The PDK used here is ASAP7 with modified .lib files: the timing, capacitance and power values were changed, while the .lef, .gds and wire RC files are unchanged. All results below are for the modified .lib, and differ from what the original PDK gives.

<file path="src/rtl/instruction_dispatcher.sv">
// Instruction dispatcher: decodes a CPU opcode, starts the text or graphics
// engine, waits for its completion (with a timeout), captures query results
// and reports finished/error status back to the CPU register block.
module instruction_dispatcher #(
  parameter int unsigned TIMEOUT = 4096
) (
  input  logic        phi2,
  input  logic        reset,
  // CPU register block side
  input  logic        instruction_start,
  input  logic [7:0]  instruction,
  input  logic [87:0] arg_bus,
  output logic        instruction_busy,
  output logic        instruction_finished,
  output logic        instruction_error,
  output logic [7:0]  result_0,
  output logic [7:0]  result_1,
  // Engine side
  output logic [2:0]  eng_op,
  output logic [87:0] eng_args,
  output logic        text_start,
  output logic        gfx_start,
  output logic        eng_abort,
  input  logic        text_done,
  input  logic        gfx_done,
  input  logic [7:0]  text_result,
  input  logic [15:0] gfx_result
);

  typedef enum logic [1:0] {
    ST_IDLE     = 2'd0,
    ST_DISPATCH = 2'd1,
    ST_WAIT     = 2'd2,
    ST_DONE     = 2'd3
  } state_t;

  // Last counter value of a WAIT phase; reaching it without a done aborts.
  localparam logic [15:0] CNT_LAST = 16'(TIMEOUT - 1);

  state_t      state_q, state_d;
  logic [15:0] cnt_q, cnt_d;
  logic        err_q, err_d;
  logic        abort_q, abort_d;
  logic        sel_gfx_q;
  logic        query_q;
  logic [2:0]  op_q;
  logic [87:0] args_q;
  logic [7:0]  r0_q, r1_q;

  logic        latch_en;
  logic        capture_en;
  logic        op_is_text;
  logic        op_is_gfx;
  logic        op_is_query;
  logic        accept;
  logic        sel_done;

  // Opcode decode of the incoming instruction.
  always_comb begin
    op_is_text  = (instruction <= 8'h04);
    op_is_gfx   = (instruction >= 8'h10) && (instruction <= 8'h14);
    op_is_query = (instruction == 8'h03) || (instruction == 8'h14);
  end

  // Starts are only honoured when no instruction is in flight.
  assign accept   = instruction_start &&
                    ((state_q == ST_IDLE) || (state_q == ST_DONE));
  // Only the engine that was actually started may complete the instruction.
  assign sel_done = sel_gfx_q ? gfx_done : text_done;

  // State register and WAIT-phase bookkeeping.
  always_ff @(posedge phi2) begin
    if (reset) begin
      state_q <= ST_IDLE;
      cnt_q   <= 16'd0;
      err_q   <= 1'b0;
      abort_q <= 1'b0;
    end else begin
      state_q <= state_d;
      cnt_q   <= cnt_d;
      err_q   <= err_d;
      abort_q <= abort_d;
    end
  end

  // Next-state logic plus the per-cycle control strobes.
  always_comb begin
    state_d    = state_q;
    cnt_d      = cnt_q;
    err_d      = err_q;
    abort_d    = 1'b0;
    latch_en   = 1'b0;
    capture_en = 1'b0;
    case (state_q)
      ST_IDLE, ST_DONE: begin
        state_d = ST_IDLE;
        if (accept) begin
          if (op_is_text || op_is_gfx) begin
            latch_en = 1'b1;
            err_d    = 1'b0;
            state_d  = ST_DISPATCH;
          end else begin
            // Unknown opcode: report failure immediately, no engine involved.
            err_d   = 1'b1;
            state_d = ST_DONE;
          end
        end
      end
      ST_DISPATCH: begin
        cnt_d   = 16'd0;
        state_d = ST_WAIT;
      end
      ST_WAIT: begin
        // A done arriving on the last allowed cycle still counts as success.
        if (sel_done) begin
          err_d      = 1'b0;
          capture_en = query_q;
          state_d    = ST_DONE;
        end else if (cnt_q == CNT_LAST) begin
          err_d   = 1'b1;
          abort_d = 1'b1;
          state_d = ST_DONE;
        end else begin
          cnt_d = cnt_q + 16'd1;
        end
      end
      default: state_d = ST_IDLE;
    endcase
  end

  // Latched instruction context and query results.
  always_ff @(posedge phi2) begin
    if (reset) begin
      op_q      <= 3'd0;
      args_q    <= 88'd0;
      sel_gfx_q <= 1'b0;
      query_q   <= 1'b0;
      r0_q      <= 8'd0;
      r1_q      <= 8'd0;
    end else begin
      if (latch_en) begin
        op_q      <= instruction[2:0];
        args_q    <= arg_bus;
        sel_gfx_q <= op_is_gfx;
        query_q   <= op_is_query;
      end
      if (capture_en) begin
        if (sel_gfx_q) begin
          r0_q <= gfx_result[7:0];
          r1_q <= gfx_result[15:8];
        end else begin
          r0_q <= text_result;
          r1_q <= 8'h00;
        end
      end
    end
  end

  // Status and strobes decode straight from registered state.
  assign instruction_busy     = (state_q == ST_DISPATCH) || (state_q == ST_WAIT);
  assign instruction_finished = (state_q == ST_DONE);
  assign instruction_error    = err_q;
  assign text_start           = (state_q == ST_DISPATCH) && !sel_gfx_q;
  assign gfx_start            = (state_q == ST_DISPATCH) &&  sel_gfx_q;
  assign eng_abort            = abort_q;
  assign eng_op               = op_q;
  assign eng_args             = args_q;
  assign result_0             = r0_q;
  assign result_1             = r1_q;

endmodule

</file>
<file path="config.mk">
export PLATFORM = asap7
export DESIGN_NAME = instruction_dispatcher
export DESIGN_NICKNAME = d
export VERILOG_FILES = /design/src/rtl/instruction_dispatcher.sv
export SDC_FILE = /design/constraint.sdc
export NUM_CORES = 1
export LEC_CHECK = 0
export BC_NLDM_LIB_FILES = /design/modified/asap7sc7p5t_AO_RVT_FF_nldm_211120.lib /design/modified/asap7sc7p5t_INVBUF_RVT_FF_nldm_220122.lib /design/modified/asap7sc7p5t_OA_RVT_FF_nldm_211120.lib /design/modified/asap7sc7p5t_SIMPLE_RVT_FF_nldm_211120.lib /design/modified/asap7sc7p5t_SEQ_RVT_FF_nldm_220123.lib
export BUFFER_PORTS_ARGS = -buffer_cell BUFx2_ASAP7_75t_R
export CORE_MARGIN = 0.75
export CORE_UTILIZATION = 52
export CORNER = BC
export CTS_CLUSTER_DIAMETER = 50
export DETAILED_ROUTE_END_ITERATION = 16
export GPL_TIMING_DRIVEN = 1
export PLACE_DENSITY = 0.82
export SETUP_SLACK_MARGIN = 15.0
export SYNTH_ARGS = -nofsm -noshare
export SYNTH_HDL_FRONTEND = slang
export SYNTH_SLANG_ARGS = --single-unit
</file>
<file path="constraint.sdc">
# times in ps, capacitances in fF
create_clock -name phi2 -period 250 [get_ports phi2]
set_input_delay 50 -clock phi2 [delete_from_list [all_inputs] [get_ports phi2]]
set_output_delay 50 -clock phi2 [all_outputs]
set_load 10 [all_outputs]
</file>
<file path="asap7_excerpts/config.mk">
# Excerpt of asap7/config.mk
# The design's config.mk overrides what is set with ?=.
export DONT_USE_CELLS          = *x1p*_ASAP7* *xp*_ASAP7*
export DONT_USE_CELLS          += SDF* ICG*
export PLACE_DENSITY ?= 0.60
export MIN_ROUTING_LAYER       ?= M2
export MIN_CLK_ROUTING_LAYER   ?= M4
export MAX_ROUTING_LAYER       ?= M7
</file>
<file path="asap7_excerpts/tech.lef">
# Excerpt of asap7/lef/asap7_tech_1x_201209.lef
LAYER M2
  TYPE ROUTING ;
  DIRECTION HORIZONTAL ;
  WIDTH 0.018 ;
  PITCH 0.045 0.036 ;
END M2
LAYER M3
  TYPE ROUTING ;
  DIRECTION VERTICAL ;
  PITCH 0.036 ;
  WIDTH 0.018 ;
END M3
LAYER M4
  TYPE ROUTING ;
  DIRECTION HORIZONTAL ;
  PITCH 0.048 ;
  WIDTH 0.024 ;
END M4
LAYER M5
  TYPE ROUTING ;
  DIRECTION VERTICAL ;
  PITCH 0.048 ;
  WIDTH 0.024 ;
END M5
LAYER M6
  TYPE ROUTING ;
  DIRECTION HORIZONTAL ;
  PITCH 0.064 ;
  WIDTH 0.032 ;
END M6
LAYER M7
  TYPE ROUTING ;
  DIRECTION VERTICAL ;
  PITCH 0.064 ;
  WIDTH 0.032 ;
  TYPE ROUTING ;
  DIRECTION VERTICAL ;
END M7
# Excerpt of asap7/lef/asap7sc7p5t_28_R_1x_220121a.lef
SITE asap7sc7p5t
  CLASS CORE ;
  SIZE 0.054 BY 0.270 ;
END asap7sc7p5t
</file>
<file path="asap7_excerpts/setRC.tcl">
# Excerpt of asap7/setRC.tcl
# kohm/um and fF/um, for estimates until the routed wires are extracted.
set_layer_rc -layer M2 -resistance 4.62311E-02 -capacitance 1.84542E-01
set_layer_rc -layer M3 -resistance 3.63251E-02 -capacitance 1.53955E-01
set_layer_rc -layer M4 -resistance 2.03083E-02 -capacitance 1.89434E-01
set_layer_rc -layer M5 -resistance 1.93005E-02 -capacitance 1.71593E-01
set_layer_rc -layer M6 -resistance 1.18619E-02 -capacitance 1.76146E-01
set_layer_rc -layer M7 -resistance 1.25311E-02 -capacitance 1.47030E-01
set_wire_rc -signal -resistance 3.23151E-02 -capacitance 1.73323E-01
set_wire_rc -clock -resistance 5.13971E-02 -capacitance 1.44549E-01
</file>
<file path="asap7_excerpts/modified/cells.lib">
/* Modified .lib (not the original ASAP7 values) */
/* An excerpt, not the whole library; the values are the modified ones that the flow read. Cells:
   for some kinds of gate, the type with the most instances after synthesis of run 1. It also covers
   part of the worst setup path after synthesis of run 1. Delay tables are given for some arcs of
   that path, cut to the rows and columns near its slews and loads. The other tables are samples,
   cut to their first index points. All files have the units and conditions of the first. Everything
   else is left out. */
/* /design/modified/asap7sc7p5t_AO_RVT_FF_nldm_211120.lib (modified) */
library (asap7sc7p5t_AO_RVT_FF_nldm_211120) {
  delay_model : table_lookup;
  capacitive_load_unit (1,ff);
  leakage_power_unit : "1pW";
  time_unit : "1ps";
  voltage_unit : "1V";
  nom_voltage : 0.77;
  lu_table_template (delay_template_7x7_x1) {
    variable_1 : input_net_transition;
    variable_2 : total_output_net_capacitance;
  }
  cell (AO21x1_ASAP7_75t_R) {
    area : 0.08748;
    leakage_power () {
      value : 80.3748;
    }
    pin (Y) {
      direction : output;
      function : "(A1 * A2) + (B)";
      max_capacitance : 46.08;
    }
    pin (A1) {
      direction : input;
      capacitance : 0.613808;
      rise_capacitance : 0.613808;
      fall_capacitance : 0.605481;
    }
    pin (A2) {
      direction : input;
      capacitance : 0.627831;
      rise_capacitance : 0.627831;
      fall_capacitance : 0.627661;
    }
    pin (B) {
      direction : input;
      capacitance : 0.628118;
      rise_capacitance : 0.62055;
      fall_capacitance : 0.628118;
    }
  }
  cell (AOI211x1_ASAP7_75t_R) {
    area : 0.17496;
    pin (Y) {
      direction : output;
      function : "(!A1 * !B * !C) + (!A2 * !B * !C)";
      max_capacitance : 46.08;
      timing () {
        related_pin : "A1";
        timing_sense : negative_unate;
        timing_type : combinational;
        cell_fall (delay_template_7x7_x1) {
          index_1 ("10, 20");
          index_2 ("2.88, 5.76, 11.52, 23.04");
          values ( \
            "26.102, 40.4463, 69.0525, 125.98", \
            "28.4952, 42.9458, 71.6034, 128.45" \
          );
        }
      }
    }
    pin (A1) {
      direction : input;
      capacitance : 0.906612;
      rise_capacitance : 0.898029;
      fall_capacitance : 0.906612;
    }
    pin (A2) {
      direction : input;
      capacitance : 0.98703;
      rise_capacitance : 0.971375;
      fall_capacitance : 0.98703;
    }
    pin (B) {
      direction : input;
      capacitance : 0.965322;
      rise_capacitance : 0.949174;
      fall_capacitance : 0.965322;
    }
    pin (C) {
      direction : input;
      capacitance : 1.04908;
      rise_capacitance : 1.04908;
      fall_capacitance : 1.04745;
    }
  }
}
/* /design/modified/asap7sc7p5t_INVBUF_RVT_FF_nldm_220122.lib (modified) */
library (asap7sc7p5t_INVBUF_RVT_FF_nldm_211120) {
  lu_table_template (delay_template_7x7_x1) {
    variable_1 : input_net_transition;
    variable_2 : total_output_net_capacitance;
  }
  power_lut_template (power_template_7x7_x1) {
    variable_1 : input_transition_time;
    variable_2 : total_output_net_capacitance;
  }
  cell (BUFx2_ASAP7_75t_R) {
    area : 0.0729;
    leakage_power () {
      value : 113.942;
    }
    pin (Y) {
      direction : output;
      function : "A";
      max_capacitance : 92.16;
      internal_power () {
        related_pin : "A";
        rise_power (power_template_7x7_x1) {
          index_1 ("5, 10, 20");
          index_2 ("1.44, 2.88");
          values ( \
            "0.232066, 0.242657", \
            "0.22512, 0.234341", \
            "0.219222, 0.225665" \
          );
        }
      }
    }
    pin (A) {
      direction : input;
      capacitance : 0.721303;
      rise_capacitance : 0.721303;
      fall_capacitance : 0.720883;
    }
  }
  cell (BUFx6f_ASAP7_75t_R) {
    area : 0.1458;
    pin (Y) {
      direction : output;
      function : "A";
      max_capacitance : 184.32;
      timing () {
        related_pin : "A";
        timing_sense : positive_unate;
        timing_type : combinational;
        cell_fall (delay_template_7x7_x1) {
          index_1 ("10, 20, 40");
          index_2 ("5.76, 11.52, 23.04");
          values ( \
            "11.3879, 13.4862, 17.1738", \
            "13.7444, 15.8042, 19.4897", \
            "17.1684, 19.3238, 23.0888" \
          );
        }
      }
    }
    pin (A) {
      direction : input;
      capacitance : 1.66645;
      rise_capacitance : 1.66645;
      fall_capacitance : 1.66203;
    }
  }
  cell (INVx1_ASAP7_75t_R) {
    area : 0.04374;
    leakage_power () {
      value : 23.8098;
    }
    pin (Y) {
      direction : output;
      function : "!A";
      max_capacitance : 46.08;
      timing () {
        related_pin : "A";
        timing_sense : negative_unate;
        timing_type : combinational;
        cell_rise (delay_template_7x7_x1) {
          index_1 ("5, 10");
          index_2 ("0.72, 1.44");
          values ( \
            "5.14806, 7.10554", \
            "6.61307, 8.77241" \
          );
        }
      }
    }
    pin (A) {
      direction : input;
      capacitance : 0.738413;
      rise_capacitance : 0.738372;
      fall_capacitance : 0.738413;
    }
  }
}
/* /design/modified/asap7sc7p5t_OA_RVT_FF_nldm_211120.lib (modified) */
library (asap7sc7p5t_OA_RVT_FF_nldm_211120) {
  lu_table_template (delay_template_7x7_x1) {
    variable_1 : input_net_transition;
    variable_2 : total_output_net_capacitance;
  }
  power_lut_template (power_template_7x7_x1) {
    variable_1 : input_transition_time;
    variable_2 : total_output_net_capacitance;
  }
  cell (OA211x2_ASAP7_75t_R) {
    area : 0.11664;
    leakage_power () {
      value : 103.278;
    }
    pin (Y) {
      direction : output;
      function : "(A1 * B * C) + (A2 * B * C)";
      max_capacitance : 92.16;
      internal_power () {
        related_pin : "C";
        when : "(!A1 * A2 * B)";
        rise_power (power_template_7x7_x1) {
          index_1 ("5, 10");
          index_2 ("1.44, 2.88");
          values ( \
            "0.43053, 0.441785", \
            "0.426538, 0.437412" \
          );
        }
      }
    }
    pin (A1) {
      direction : input;
      capacitance : 0.443756;
      rise_capacitance : 0.440044;
      fall_capacitance : 0.443756;
    }
    pin (A2) {
      direction : input;
      capacitance : 0.467744;
      rise_capacitance : 0.467455;
      fall_capacitance : 0.467744;
    }
    pin (B) {
      direction : input;
      capacitance : 0.358354;
      rise_capacitance : 0.358354;
      fall_capacitance : 0.352839;
    }
    pin (C) {
      direction : input;
      capacitance : 0.366754;
      rise_capacitance : 0.366754;
      fall_capacitance : 0.360096;
    }
  }
  cell (OA21x2_ASAP7_75t_R) {
    area : 0.10206;
    pin (Y) {
      direction : output;
      function : "(A1 * B) + (A2 * B)";
      max_capacitance : 92.16;
      timing () {
        related_pin : "A1";
        timing_sense : positive_unate;
        timing_type : combinational;
        cell_rise (delay_template_7x7_x1) {
          index_1 ("20, 40, 80");
          index_2 ("1.44, 2.88");
          values ( \
            "22.4914, 25.3222", \
            "27.132, 30.0337", \
            "33.2914, 36.2324" \
          );
        }
      }
    }
    pin (A1) {
      direction : input;
      capacitance : 0.507053;
      rise_capacitance : 0.500298;
      fall_capacitance : 0.507053;
    }
    pin (A2) {
      direction : input;
      capacitance : 0.531762;
      rise_capacitance : 0.531762;
      fall_capacitance : 0.531705;
    }
    pin (B) {
      direction : input;
      capacitance : 0.521783;
      rise_capacitance : 0.521783;
      fall_capacitance : 0.515987;
    }
  }
}
/* /design/modified/asap7sc7p5t_SIMPLE_RVT_FF_nldm_211120.lib (modified) */
library (asap7sc7p5t_SIMPLE_RVT_FF_nldm_250407) {
  lu_table_template (delay_template_7x7) {
    variable_1 : input_net_transition;
    variable_2 : total_output_net_capacitance;
  }
  cell (AND2x2_ASAP7_75t_R) {
    area : 0.08748;
    cell_leakage_power : 106.926;
    leakage_power () {
      value : 106.926;
    }
    pin (Y) {
      direction : output;
      function : "(A * B)";
      max_capacitance : 92.16;
      timing () {
        related_pin : "A";
        timing_sense : positive_unate;
        timing_type : combinational;
        cell_rise (delay_template_7x7) {
          index_1 ("5, 10, 20");
          index_2 ("1.44, 2.88");
          values ( \
            "14.22, 16.6549", \
            "15.1692, 17.6017", \
            "16.8631, 19.3085" \
          );
        }
      }
    }
    pin (A) {
      direction : input;
      capacitance : 0.62208;
      rise_capacitance : 0.62208;
      fall_capacitance : 0.60966;
    }
    pin (B) {
      direction : input;
      capacitance : 0.634712;
      rise_capacitance : 0.633753;
      fall_capacitance : 0.634712;
    }
  }
  cell (MAJx2_ASAP7_75t_R) {
    area : 0.13122;
    cell_leakage_power : 90.0204;
    leakage_power () {
      value : 90.0204;
    }
    pin (Y) {
      direction : output;
      function : "(A * B) + (A * C) + (B * C)";
      max_capacitance : 92.16;
      timing () {
        related_pin : "A";
        timing_sense : positive_unate;
        timing_type : combinational;
        cell_rise (delay_template_7x7) {
          index_1 ("5, 10, 20");
          index_2 ("1.44, 2.88");
          values ( \
            "12.2244, 14.1157", \
            "13.2869, 15.1752", \
            "15.3885, 17.2713" \
          );
        }
      }
    }
    pin (A) {
      direction : input;
      capacitance : 0.554475;
      rise_capacitance : 0.554475;
      fall_capacitance : 0.554218;
    }
    pin (B) {
      direction : input;
      capacitance : 1.05059;
      rise_capacitance : 1.04131;
      fall_capacitance : 1.05059;
    }
    pin (C) {
      direction : input;
      capacitance : 0.90473;
      rise_capacitance : 0.902588;
      fall_capacitance : 0.90473;
    }
  }
  cell (NAND2x1_ASAP7_75t_R) {
    area : 0.08748;
    cell_leakage_power : 56.2276;
    leakage_power () {
      value : 56.2276;
    }
    pin (Y) {
      direction : output;
      function : "(!A) + (!B)";
      max_capacitance : 46.08;
      timing () {
        related_pin : "A";
        timing_sense : negative_unate;
        timing_type : combinational;
        cell_rise (delay_template_7x7) {
          index_1 ("5, 10");
          index_2 ("0.72, 1.44, 2.88");
          values ( \
            "7.057, 8.87905, 12.4209", \
            "8.54852, 10.3815, 13.9474" \
          );
        }
      }
    }
    pin (A) {
      direction : input;
      capacitance : 0.938713;
      rise_capacitance : 0.938713;
      fall_capacitance : 0.90942;
    }
    pin (B) {
      direction : input;
      capacitance : 0.940078;
      rise_capacitance : 0.938678;
      fall_capacitance : 0.940078;
    }
  }
  cell (NOR2x1_ASAP7_75t_R) {
    area : 0.08748;
    cell_leakage_power : 59.6348;
    leakage_power () {
      value : 59.6348;
    }
    pin (Y) {
      direction : output;
      function : "(!A * !B)";
      max_capacitance : 46.08;
    }
    pin (A) {
      direction : input;
      capacitance : 1.23107;
      rise_capacitance : 1.18961;
      fall_capacitance : 1.23107;
    }
    pin (B) {
      direction : input;
      capacitance : 1.24773;
      rise_capacitance : 1.24773;
      fall_capacitance : 1.24552;
    }
  }
  cell (NOR3x2_ASAP7_75t_R) {
    area : 0.2916;
    pin (Y) {
      direction : output;
      function : "(!A * !B * !C)";
      max_capacitance : 92.16;
      timing () {
        related_pin : "A";
        timing_sense : negative_unate;
        timing_type : combinational;
        cell_rise (delay_template_7x7) {
          index_1 ("5, 10");
          index_2 ("1.44, 2.88");
          values ( \
            "5.88719, 7.66734", \
            "7.06465, 8.85295" \
          );
        }
      }
    }
    pin (A) {
      direction : input;
      capacitance : 3.27753;
      rise_capacitance : 3.27753;
      fall_capacitance : 3.26564;
    }
    pin (B) {
      direction : input;
      capacitance : 3.20405;
      rise_capacitance : 3.09201;
      fall_capacitance : 3.20405;
    }
    pin (C) {
      direction : input;
      capacitance : 2.97402;
      rise_capacitance : 2.85316;
      fall_capacitance : 2.97402;
    }
  }
  cell (OR3x1_ASAP7_75t_R) {
    area : 0.08748;
    cell_leakage_power : 93.9206;
    leakage_power () {
      value : 93.9206;
    }
    pin (Y) {
      direction : output;
      function : "(A) + (B) + (C)";
      max_capacitance : 46.08;
    }
    pin (A) {
      direction : input;
      capacitance : 0.614473;
      rise_capacitance : 0.614473;
      fall_capacitance : 0.613319;
    }
    pin (B) {
      direction : input;
      capacitance : 0.576396;
      rise_capacitance : 0.565372;
      fall_capacitance : 0.576396;
    }
    pin (C) {
      direction : input;
      capacitance : 0.607492;
      rise_capacitance : 0.595173;
      fall_capacitance : 0.607492;
    }
  }
  cell (OR5x1_ASAP7_75t_R) {
    area : 0.11664;
    pin (Y) {
      direction : output;
      function : "(A) + (B) + (C) + (D) + (E)";
      max_capacitance : 46.08;
      timing () {
        related_pin : "C";
        timing_sense : positive_unate;
        timing_type : combinational;
        cell_fall (delay_template_7x7) {
          index_1 ("10, 20, 40");
          index_2 ("0.72, 1.44, 2.88");
          values ( \
            "22.0892, 24.3775, 28.0868", \
            "23.3814, 25.6677, 29.3752", \
            "25.7332, 28.0587, 31.7928" \
          );
        }
      }
    }
    pin (A) {
      direction : input;
      capacitance : 0.5333;
      rise_capacitance : 0.5333;
      fall_capacitance : 0.53151;
    }
    pin (B) {
      direction : input;
      capacitance : 0.491129;
      rise_capacitance : 0.480419;
      fall_capacitance : 0.491129;
    }
    pin (C) {
      direction : input;
      capacitance : 0.489246;
      rise_capacitance : 0.478015;
      fall_capacitance : 0.489246;
    }
    pin (D) {
      direction : input;
      capacitance : 0.489627;
      rise_capacitance : 0.477525;
      fall_capacitance : 0.489627;
    }
    pin (E) {
      direction : input;
      capacitance : 0.52795;
      rise_capacitance : 0.515077;
      fall_capacitance : 0.52795;
    }
  }
}
/* /design/modified/asap7sc7p5t_SEQ_RVT_FF_nldm_220123.lib (modified) */
library (asap7sc7p5t_SEQ_RVT_FF_nldm_220123) {
  lu_table_template (delay_template_7x7) {
    variable_1 : input_net_transition;
    variable_2 : total_output_net_capacitance;
  }
  power_lut_template (passive_power_template_7x1) {
    variable_1 : input_transition_time;
  }
  cell (DFFHQNx1_ASAP7_75t_R) {
    area : 0.2916;
    leakage_power () {
      value : 93.4328;
    }
    pin (QN) {
      direction : output;
      function : "IQN";
      max_capacitance : 46.08;
      timing () {
        related_pin : "CLK";
        timing_sense : non_unate;
        timing_type : rising_edge;
        cell_fall (delay_template_7x7) {
          index_1 ("5, 10, 20");
          index_2 ("2.88, 5.76");
          values ( \
            "39.4872, 47.9042", \
            "40.9402, 49.3563", \
            "43.5147, 51.9335" \
          );
        }
      }
    }
    pin (CLK) {
      direction : input;
      capacitance : 0.52201;
      rise_capacitance : 0.517449;
      fall_capacitance : 0.52201;
      internal_power () {
        when : "(!D * !QN)";
        fall_power (passive_power_template_7x1) {
          index_1 ("5, 10");
          values ( \
            "1.08031, 1.07159" \
          );
        }
      }
    }
    pin (D) {
      direction : input;
      capacitance : 0.62135;
      rise_capacitance : 0.62135;
      fall_capacitance : 0.619256;
    }
    ff (IQN,IQNN) {
      clocked_on : "CLK";
      next_state : "!D";
    }
  }
}
</file>
Results with the modified .lib:
# Cells and area after synthesis of run 1, for the excerpt's cell types
synth_cell_usage:
  columns: ["cell_type", "count", "total_area_um2"]
  rows:
  - ["BUFx2", 142, 10.352]
  - ["DFFHQNx1", 129, 37.616]
  - ["INVx1", 124, 5.424]
  - ["NAND2x1", 108, 9.448]
  - ["OA211x2", 104, 12.131]
  - ["AND2x2", 22, 1.925]
  - ["AO21x1", 18, 1.575]
  - ["NOR2x1", 15, 1.312]
  - ["OA21x2", 14, 1.429]
  - ["OR3x1", 7, 0.612]
  - ["OR5x1", 5, 0.583]
  - ["AOI211x1", 4, 0.700]
  - ["NOR3x2", 1, 0.292]
  - ["BUFx6f", 1, 0.146]
  - ["MAJx2", 1, 0.131]
  - ["types not in the excerpt (20)", 64, 7.130]
  - ["total", 759, 90.804]

# Slew, load and delay along the worst setup path after synthesis of run 1
# Ideal clock, no wire load.
synth_path_start:
  path_kind: "reg2reg"
  launch_clock_arrival_ps: 0.0
synth_path_arcs:
  columns: ["cell_type", "pins", "edge_in_out", "input_slew_ps", "output_load_fF", "cell_delay_ps"]
  rows:
  - ["DFFHQNx1", "CLK->QN", "rise->fall", 0.0, 5.02, 44.3]
  - ["OR5x1", "C->Y", "fall->fall", 33.0, 1.66, 27.8]
  - ["BUFx6f", "A->Y", "fall->fall", 12.0, 9.64, 13.3]
  - ["NOR3x2", "A->Y", "fall->rise", 8.9, 2.54, 8.2]
  - ["AOI211x1", "A1->Y", "rise->fall", 12.7, 7.34, 49.0]
  - ["BUFx3", "A->Y", "fall->fall", 92.3, 6.67, 26.6]
  - ["AOI211x1", "A2->Y", "fall->rise", 12.8, 0.50, 12.2]
  - ["OA21x2", "A1->Y", "rise->rise", 20.7, 0.62, 21.0]
synth_path_end:
  arrival_time_ps: 202.4
  t_required_ps: 235.6
  setup_slack_ps: 33.2

Results with the modified .lib:
==> results.txt, run 1 <==
Design Area, Final: 106.4 µm²
drc violations: 0
most frequent cells in the layout: 238 x BUFx2, 127 x DFFHQNx1, 121 x INVx1
final setup margin: 25.61 ps
fin crit period: 224.4 ps
vias in the first global route: 5914
drt pass-1 iters: 4
Setup violations, final: 0
Post-Synthesis Cells: 759
P_int: 1750 µW
Final Wtd Congestion: 0.5806
clk slew on worst S/H paths: 9 ps
worst slack, placed: 27.82 ps
Synthesis Warnings: 1
Area growth, synth to finish: 17.13%
Psw: 464.3 µW
max cap viols: 0
die area: 216.5 µm²
gr usage total: 9.845%
CP startpoint kind: flop
worst vdd rail ir drop: 7867 µV
post-route non-filler standard cell count: 987
CTS Root Cell: BUFx4
Final period util: 89.75%
Clock Power Share: 37.8%
DPL Wire Length: 1276 µm
Unique masters post-synth: 35
worst path arrival time: 174 ps
# IOs: 238
PD cells: 20820 mW/mm²
largest net degree at the start of global routing: 76
initial cell density of the core: 53.18%
Worst Hold Depth: 2
DIE HEIGHT: 14.71 µm
RSZ-0062 raised after global routing: false
Die Wd: 14.71 µm
Post-Syn Area: 90.80 µm²
initial DRC count: 207
Achievable Freq: 4457 MHz
diodes inserted: 0
Via density: 6.381
final design utilization: 62.29%
Port-buffer cells: 237
clk buf depth: 2
core area: 170.8 µm²
Final Skew: 3.557 ps
post-route ant nets: 0
Area after DPL: 101.4 µm²
Slew Limit Fails: 0
first-pass GRT wire length: 2747 µm
clock latency on the worst-skew pair: 50 ps
Sw Share: 20.96%
leading cell type in the layout, fill and taps excluded: BUFx2
min-delay worst type: in -> reg
CTS buffer count: 17
status: complete, no violations
syn_area_per_cell: 0.1196 µm²
logic gate share of total power: 8.3%
Slew @ Worst Pin: 97.20 ps
Seq/Total Area, Yosys: 41.43%
DRT Wirelength: 1743 µm
Worst EP required: 200 ps
Final Hold Viols: 0
Reg2Reg Depth: 5
row cnt: 48
Mapped Nets: 884
dominant synthesized flop cell: DFFHQNx1
peak fanout along the critical path: 7
Post-Route Setup TNS: 0 ps
critical path capture point type: primary output
register share of total power: 53.9%
Post-CTS Hold Fix Bufs: 0
Synth Register Bits: 129
total gr overflow: 0
clk sinks: 129
CTS H-tree lvls: 4
layout cell share with drive strength beyond 1: 49.49%
TritonCTS clock tree: built
ys async rst share: 0%
Final #Nets: 1004
wire length per cell: 1.766 µm
Vias: 6298
Lkg Pwr: 0.06574 µW
Worst slew margin: 69.62%
Inst Count DP: 955
Crit Path Category: reg -> out
[power by group through the flow]
stage | Sequential [µW] | Clock (µW) | Combinational (µW)
after CTS | 1190 | 845 | 184
final | 1190 | 837 | 183
after global placement | 1220 | 0 | 180
after global routing | 1190 | 870 | 190
after floorplan | 1220 | 0 | 131
after detailed placement | 1220 | 0 | 181
[synth_stat cells, drive strengths merged, types with 2 or more instances]
cell	count	share of area [%]
AND2	22	2.1
AND3	16	1.5
AND4	5	0.56
AND5	2	0.45
AO21	18	1.7
AO221	5	0.80
AOI21	5	0.64
AOI211	4	0.77
BUF	148	12
DFFHQN	129	41
INV	125	6.0
NAND2	108	10
NAND3	2	0.35
NOR2	16	1.6
NOR3	2	0.50
OA21	14	1.6
OA211	104	13
OAI21	4	0.51
OR2	7	0.71
OR3	9	0.93
OR4	5	0.56
OR5	5	0.64
[state kept, by name, indices dropped and copies added (netlist names)]
register           count
state_q                2
eng_op                 3
eng_args              88
result_0               8
eng_abort              1
query_q                1
instruction_error      1
result_1               8
cnt_q                 16
sel_gfx_q              1
[path summary, 6_finish.rpt]
check,slack (ps),from,to
hold / removal,21,arg_bus[45],eng_args[45]
setup / recovery,26,state_q[1],instruction_busy
setup reg to reg,27,sel_gfx_q,cnt_q[12]
hold reg to reg,43,cnt_q[14],cnt_q[14]
[metal layers]
metal  routed length, µm  share of wire, %  up-vias  global-route usage (%)
M1                     -                 -     2602                       -
M2                   668                38     3158                   22.47
M3                   724                42      423                   16.70
M4                   244                14      115                   5.229
M5                   105               6.0        0                   4.620
M6                     0                 0        0                       0
M7                     0                 0        -                       0
[final cells by class]
cell class | count | area, µm²
multi-input combinational | 357 | 36.79
tap | 96 | 2.799
fill | 892 | 64.40
clock buffer | 20 | 3.907
inverter | 125 | 5.526
clock inverter | 11 | 0.9040
sequential | 129 | 37.65
timing repair buffer | 249 | 18.79
[critical path, cell delays in order, from the launching register on]
cell and delay [ps]:
DFFHQNx2 50, INVx2 15, AND2x2 24, OR2x2 14
BUFx2 19
[per-stage QoR]
| step | power [µW] | hold WS, ps |
|---|---|---|
| final | 2215 | 20.75 |
| after global routing | 2253 | 18.15 |
| after CTS | 2224 | 19.42 |
| after detailed placement | 1404 | 41.71 |
| after global placement | 1403 | 41.59 |
| after floorplan | 1351 | 40.07 |
[what timing repair did]
item / in CTS / in global routing
setup endpoints to repair: 1 / 1
gates resized for setup: 3 / 1
setup buffers: 1 / 0
[cells by family after synthesis]
logic type / Yosys count / share of synthesized area (%)
compound gates: 157 / 19.97
fa+ha+maj: 1 / 0.1445
buf+inv: 273 / 18.08
flops: 129 / 41.43
simple gates: 199 / 20.38
(Power assumes the default switching activity.)
==> run 2: changes to the inputs <==
Settings changed: PLACE_DENSITY 0.82 to unset, PLACE_DENSITY_LB_ADDON set to 0.12.
Results with the modified .lib:
==> run 2 against run 1 <==
  * Final cell count grew 0.51%
  * Critical endpoint unchanged
  * Largest power group unchanged
  * Critical path depth grew 1
  * Worst setup slack lost 1.5 ps
==> results.txt, run 2 (synthesis gave the netlist of run 1 again) <==
status: complete, no violations
Die Wd: 14.71 µm (unchanged)
DPL Wire Length: 1399 µm (+9.6%)
Worst slew margin: 76.27% (+6.6 points)
clk buf depth: 2 (unchanged)
initial cell density of the core: 53.18% (unchanged)
M3 wire len: 865 µm (+19%)
CP startpoint: state_q[0]
drc violations: 0 (unchanged)
max reg flops: 88 (unchanged)
Port-buffer cells: 237 (unchanged)
Lkg Pwr: 0.06724 µW (+2.3%)
min-delay worst type: in -> reg
gr usage total: 10.56% (+0.71 points)
Slew @ Worst Pin: 75.92 ps (-21.28 ps)
fin crit period: 225.8 ps (+1.452 ps)
Post-Route Setup TNS: 0 ps (unchanged)
Achievable Freq: 4428 MHz (-0.64%)
CTS Root Cell: BUFx4
clk sinks: 129 (unchanged)
Final #Nets: 1008 (+0.40%)
vias in the first global route: 6334 (+7.1%)
largest net degree at the start of global routing: 97 (+28%)
clk slew on worst S/H paths: 9 ps (about the same)
area of the multi-input gates: 36.84 µm² (+0.16%)
CTS buffer count: 17 (unchanged)
layout cell share with drive strength beyond 1: 49.33% (-0.16 points)
initial DRC count: 209 (+0.97%)
max cap viols: 0 (unchanged)
critical path capture point type: primary output
PD cells: 21400 mW/mm² (+2.8%)
row cnt: 48 (unchanged)
Crit Path Category: reg -> out
wire length per cell: 1.902 µm (+7.7%)
Slew Limit Fails: 0 (unchanged)
RSZ-0062 raised after global routing: false
M4 wire length: 200 µm (-18%)
Register Area: 37.62 µm² (about the same)
Via density: 6.541 (+2.5%)
fill count: 907 (+1.7%)
drt pass-1 iters: 4 (unchanged)
peak fanout along the critical path: 10 (+3)
# IOs: 238 (unchanged)
DRT Wirelength: 1887 µm (+8.3%)
worst vdd rail ir drop: 6617 µV (-16%)
Hold Crit Start: arg_bus[30]
die area: 216.5 µm² (unchanged)
Final period util: 90.33% (+0.58 points)
CP startpoint kind: flop
total gr overflow: 0 (unchanged)
core area: 170.8 µm² (unchanged)
TritonCTS clock tree: built
post-route non-filler standard cell count: 992 (+0.51%)
post-route ant nets: 0 (unchanged)
clock latency on the worst-skew pair: 49 ps (about the same)
leading cell type in the layout, fill and taps excluded: BUFx2
Final Skew: 3.785 ps (+0.2282 ps)
first-pass GRT wire length: 2920 µm (+6.3%)
Vias: 6489 (+3.0%)
CTS H-tree lvls: 4 (unchanged)
Setup violations, final: 0 (unchanged)
Final Wtd Congestion: 0.5615 (-3.3%)
Inst Count DP: 960 (+0.52%)
worst path arrival time: 176 ps (about the same)
Worst EP required: 200 ps (about the same)
RR Startpoint: cnt_q[11]
Final Hold Viols: 0 (unchanged)
WL M2: 687 µm (+2.8%)
Area growth, synth to finish: 18.18%
diodes inserted: 0 (unchanged)
DIE HEIGHT: 14.71 µm (unchanged)
most frequent cells in the layout: 239 x BUFx2, 129 x DFFHQNx1, 123 x INVx1
[run 2: cell types whose count changed in the layout (fill, tap and decap cells not counted), moves of 3 or more]
cell,previous run,this run
BUFx3,9,13
BUFx6f,3,7
INVx3,6,2
BUFx8,0,3
[run 2: stage by stage]
step	hold WS (ps)	setup slack, ps	total power, µW	area [µm²]	utilization, %
6_report	20.47	24.16	2296	107.3	62.84
5_1_grt	17.91	17.75	2334	107.3	62.84
4_1_cts	19.42	17.44	2304	107.3	62.81
3_5_place_dp	42.27	29.44	1408	101.8	59.64
3_3_place_gp	41.85	31.45	1408	101.8	59.64
2_1_floorplan	40.07	33.21	1351	90.80	-
[run 2: layout make-up]
type	instances	area share (%)
Inverter	125	5.122
Clock inverter	4	0.2989
Clock buffer	28	4.742
Sequential cell	129	35.05
Timing Repair Buffer	253	17.84
Tap cell	96	2.609
Multi-Input combinational cell	357	34.33
[run 2: final timing paths]
| check | end | depth (start not counted) | slack [ps] |
|---|---|---|---|
| max | instruction_busy | 5 | 24 |
| max reg2reg | cnt_q[10] | 6 | 36 |
| min | eng_args[30] | 2 | 20 |
| min reg2reg | instruction_error | 1 | 43 |
[run 2: power by group]
| group | switching [µW] | internal (µW) | total [µW] | leakage, µW |
|---|---|---|---|---|
| registers | 7.11 | 1190 | 1190 | 0.0132 |
| logic | 98.9 | 90.9 | 190 | 0.0477 |
| clock network | 341 | 572 | 914 | 0.00636 |
| total | 447 | 1850 | 2300 | 0.0672 |
[run 2: metal layers]
metal  track usage, %  share of wire, %  up-vias
M2              23.48                36     3298
M6                  0                 0        0
M7                  0                 0        -
M4              3.424                11      152
M1                  -                 -     2611
M3              19.95                46      428
M5              5.164               7.2        0
[run 2: worst max-delay path, stage by stage, from the launching register on]
cell and delay, ps:
DFFHQNx1 34, BUFx3 15, INVx1 14, AND2x4 21, OR2x2 17, BUFx2 19
[run 2: timing repair]
action | in CTS | in global routing
setup buffers | 0 | 0
resized for setup | 0 | 1
hold buffers | 0 | 0
setup endpoints to repair | 0 | 1
==> run 3: changes to the inputs <==
Settings changed: CORE_UTILIZATION 52 to 25, HOLD_SLACK_MARGIN set to 10.0.
Results with the modified .lib:
==> run 3 against run 2 <==
  * Utilization is 33 points lower
  * Combinational power hardly changed
  * Register-to-register slack improved by 6 ps
  * Die area increased by 95%
  * Wire length rose by 13%
  * Clock power rose by 5.1%
  * Worst hold slack worse by 2.1 ps
  * Sequential share of layout area down 0.40 points
  * Final cell count rose by 4.4%
  * Count of clock-buffer cells in the layout shrank 3
  * Clock skew up 0.81 ps
  * Sequential power barely moved
  * Critical path type unchanged
  * Critical endpoint unchanged
  * Largest cell class unchanged
==> results.txt, run 3 (synthesis gave the netlist of run 1 again) <==
critical-path cell list: INVx1 -> AND2x2 -> OR2x2 -> BUFx2
largest net degree at the start of global routing: 56 (-42%)
Area after DPL: 102.9 µm² (+1.1%)
drc violations: 0 (unchanged)
layout cell share with drive strength beyond 1: 49.33% (unchanged)
clk slew on worst S/H paths: 10 ps (about the same)
core area: 359.3 µm² (+110%)
CTS Root Cell: BUFx4
CTS buffer count: 17 (unchanged)
clock latency on the worst-skew pair: 52 ps (+3 ps)
worst vdd rail ir drop: 5861 µV (-11%)
DPL Wire Length: 1567 µm (+12%)
fin crit period: 225.2 ps (-0.5971 ps)
Worst slew margin: 76.71% (+0.44 points)
Design Area, Final: 108.5 µm² (+1.2%)
Sw Share: 20.56% (+1.1 points)
status: complete, no violations
first-pass GRT wire length: 3237 µm (+11%)
drt pass-1 iters: 3 (-1)
CTS H-tree lvls: 4 (unchanged)
Final #Nets: 1008 (unchanged)
Lkg Pwr: 0.06666 µW (-0.86%)
Post-CTS Hold Fix Bufs: 0 (unchanged)
Setup violations, final: 0 (unchanged)
row cnt: 70 (+46%)
Psw: 481.1 µW (+7.5%)
initial cell density of the core: 25.28% (-28 points)
Final Wtd Congestion: 0.5540 (-1.3%)
P_int: 1858 µW (+0.52%)
Slew Limit Fails: 0 (unchanged)
final design utilization: 30.22% (-33 points)
register share of total power: 50.9% (-1.0 points)
max cap viols: 0 (unchanged)
gr usage total: 6.146% (-4.4 points)
leading cell type in the layout, fill and taps excluded: BUFx2
post-route ant nets: 0 (unchanged)
DIE HEIGHT: 20.56 µm (+40%)
min-delay worst type: in -> reg
PD cells: 21550 mW/mm² (+0.72%)
Slew @ Worst Pin: 74.52 ps (-1.400 ps)
peak fanout along the critical path: 10 (unchanged)
max reg flops: 88 (unchanged)
critical path capture point type: primary output
slowest stage delay, CP: 36 ps (+2 ps)
Port-buffer cells: 237 (unchanged)
RSZ-0062 raised after global routing: false
Post-Route Setup TNS: 0 ps (unchanged)
Via density: 6.153 (-5.9%)
Die Wd: 20.56 µm (+40%)
total gr overflow: 0 (unchanged)
worst path arrival time: 175 ps (about the same)
clk buf depth: 2 (unchanged)
Vias: 6374 (-1.8%)
Final Skew: 4.597 ps (+0.8120 ps)
clk sinks: 129 (unchanged)
M4 wire length: 180 µm (-10%)
setup bufs post-CTS: 0 (unchanged)
M3 wire len: 875 µm (+1.2%)
WL M2: 911 µm (+33%)
CP max stage cell: DFFHQNx1
Area growth, synth to finish: 19.54%
post-cts sizing count: 0 (unchanged)
diodes inserted: 0 (unchanged)
most frequent cells in the layout: 238 x BUFx2, 129 x DFFHQNx1, 123 x INVx1
fill count: 1728 (+91%)
Hold WS: 18.36 ps (-2.119 ps)
vias in the first global route: 6123 (-3.3%)
CP startpoint kind: flop
die area: 422.6 µm² (+95%)
initial DRC count: 107 (-49%)
DRT Wirelength: 2130 µm (+13%)
wire length per cell: 2.056 µm (+8.1%)
Final period util: 90.10% (-0.24 points)
TritonCTS clock tree: built
Final Hold Viols: 0 (unchanged)
logic gate share of total power: 8.0% (-0.3 points)
Worst EP required: 200 ps (about the same)
# IOs: 238 (unchanged)
Crit Path Category: reg -> out
Achievable Freq: 4440 MHz (+0.27%)
Clock Power Share: 41.1% (+1.3 points)
## run 3: cell types whose count changed in the layout (fill, tap and decap cells not counted), sizes merged
cell / previous run / this run
INV: 129 / 132
BUF: 281 / 278
## run 3: final timing paths
kind / from / end / slack [ps] / cells after the start
max: state_q[0] / instruction_busy / 25 / 4
min: arg_bus[0] / eng_args[0] / 18 / 2
max reg2reg: sel_gfx_q / cnt_q[5] / 42 / 5
min reg2reg: instruction_error / instruction_error / 44 / 1
## run 3: layout make-up
type / count / area, µm² / area share (%)
clock buffer: 25 / 5.016 / 4.621
clock inverter: 7 / 0.5832 / 0.5373
inverter: 125 / 5.497 / 5.064
multi-input combinational: 357 / 36.79 / 33.89
sequential: 129 / 37.62 / 34.65
tap: 140 / 4.082 / 3.761
timing repair buffer: 253 / 18.97 / 17.47
## run 3: per-layer routing
metal	track usage, %	share of wire [%]	vias to the layer above
M7	0	0	-
M3	10.13	41	370
M6	0	0	0
M1	-	-	2611
M4	3.150	8.5	168
M5	3.430	7.7	0
M2	13.90	43	3225
## run 3: through the flow
stage                     instances  setup WS (ps)  power (µW)
after detailed placement       1004          22.00        1410
after CTS                      1036          21.49        2360
after global routing           1036          16.73        2392
after floorplan                 759          33.21        1351
after global placement         1004          23.99        1412
final                          1036          24.76        2339
## run 3: worst max-delay path, delay by kind of cell (launching register included)
family        cells  cell delay [ps]
buf+inv           2               36
flops             1               36
simple gates      2               49
## run 3: power by group through the flow
stage	Sequential [µW]	Clock, µW	Combinational (µW)
floorplan	1220	0	131
global placement	1220	0	190
detailed placement	1220	0	189
CTS	1190	979	190
global route	1190	1010	196
finish	1190	961	188
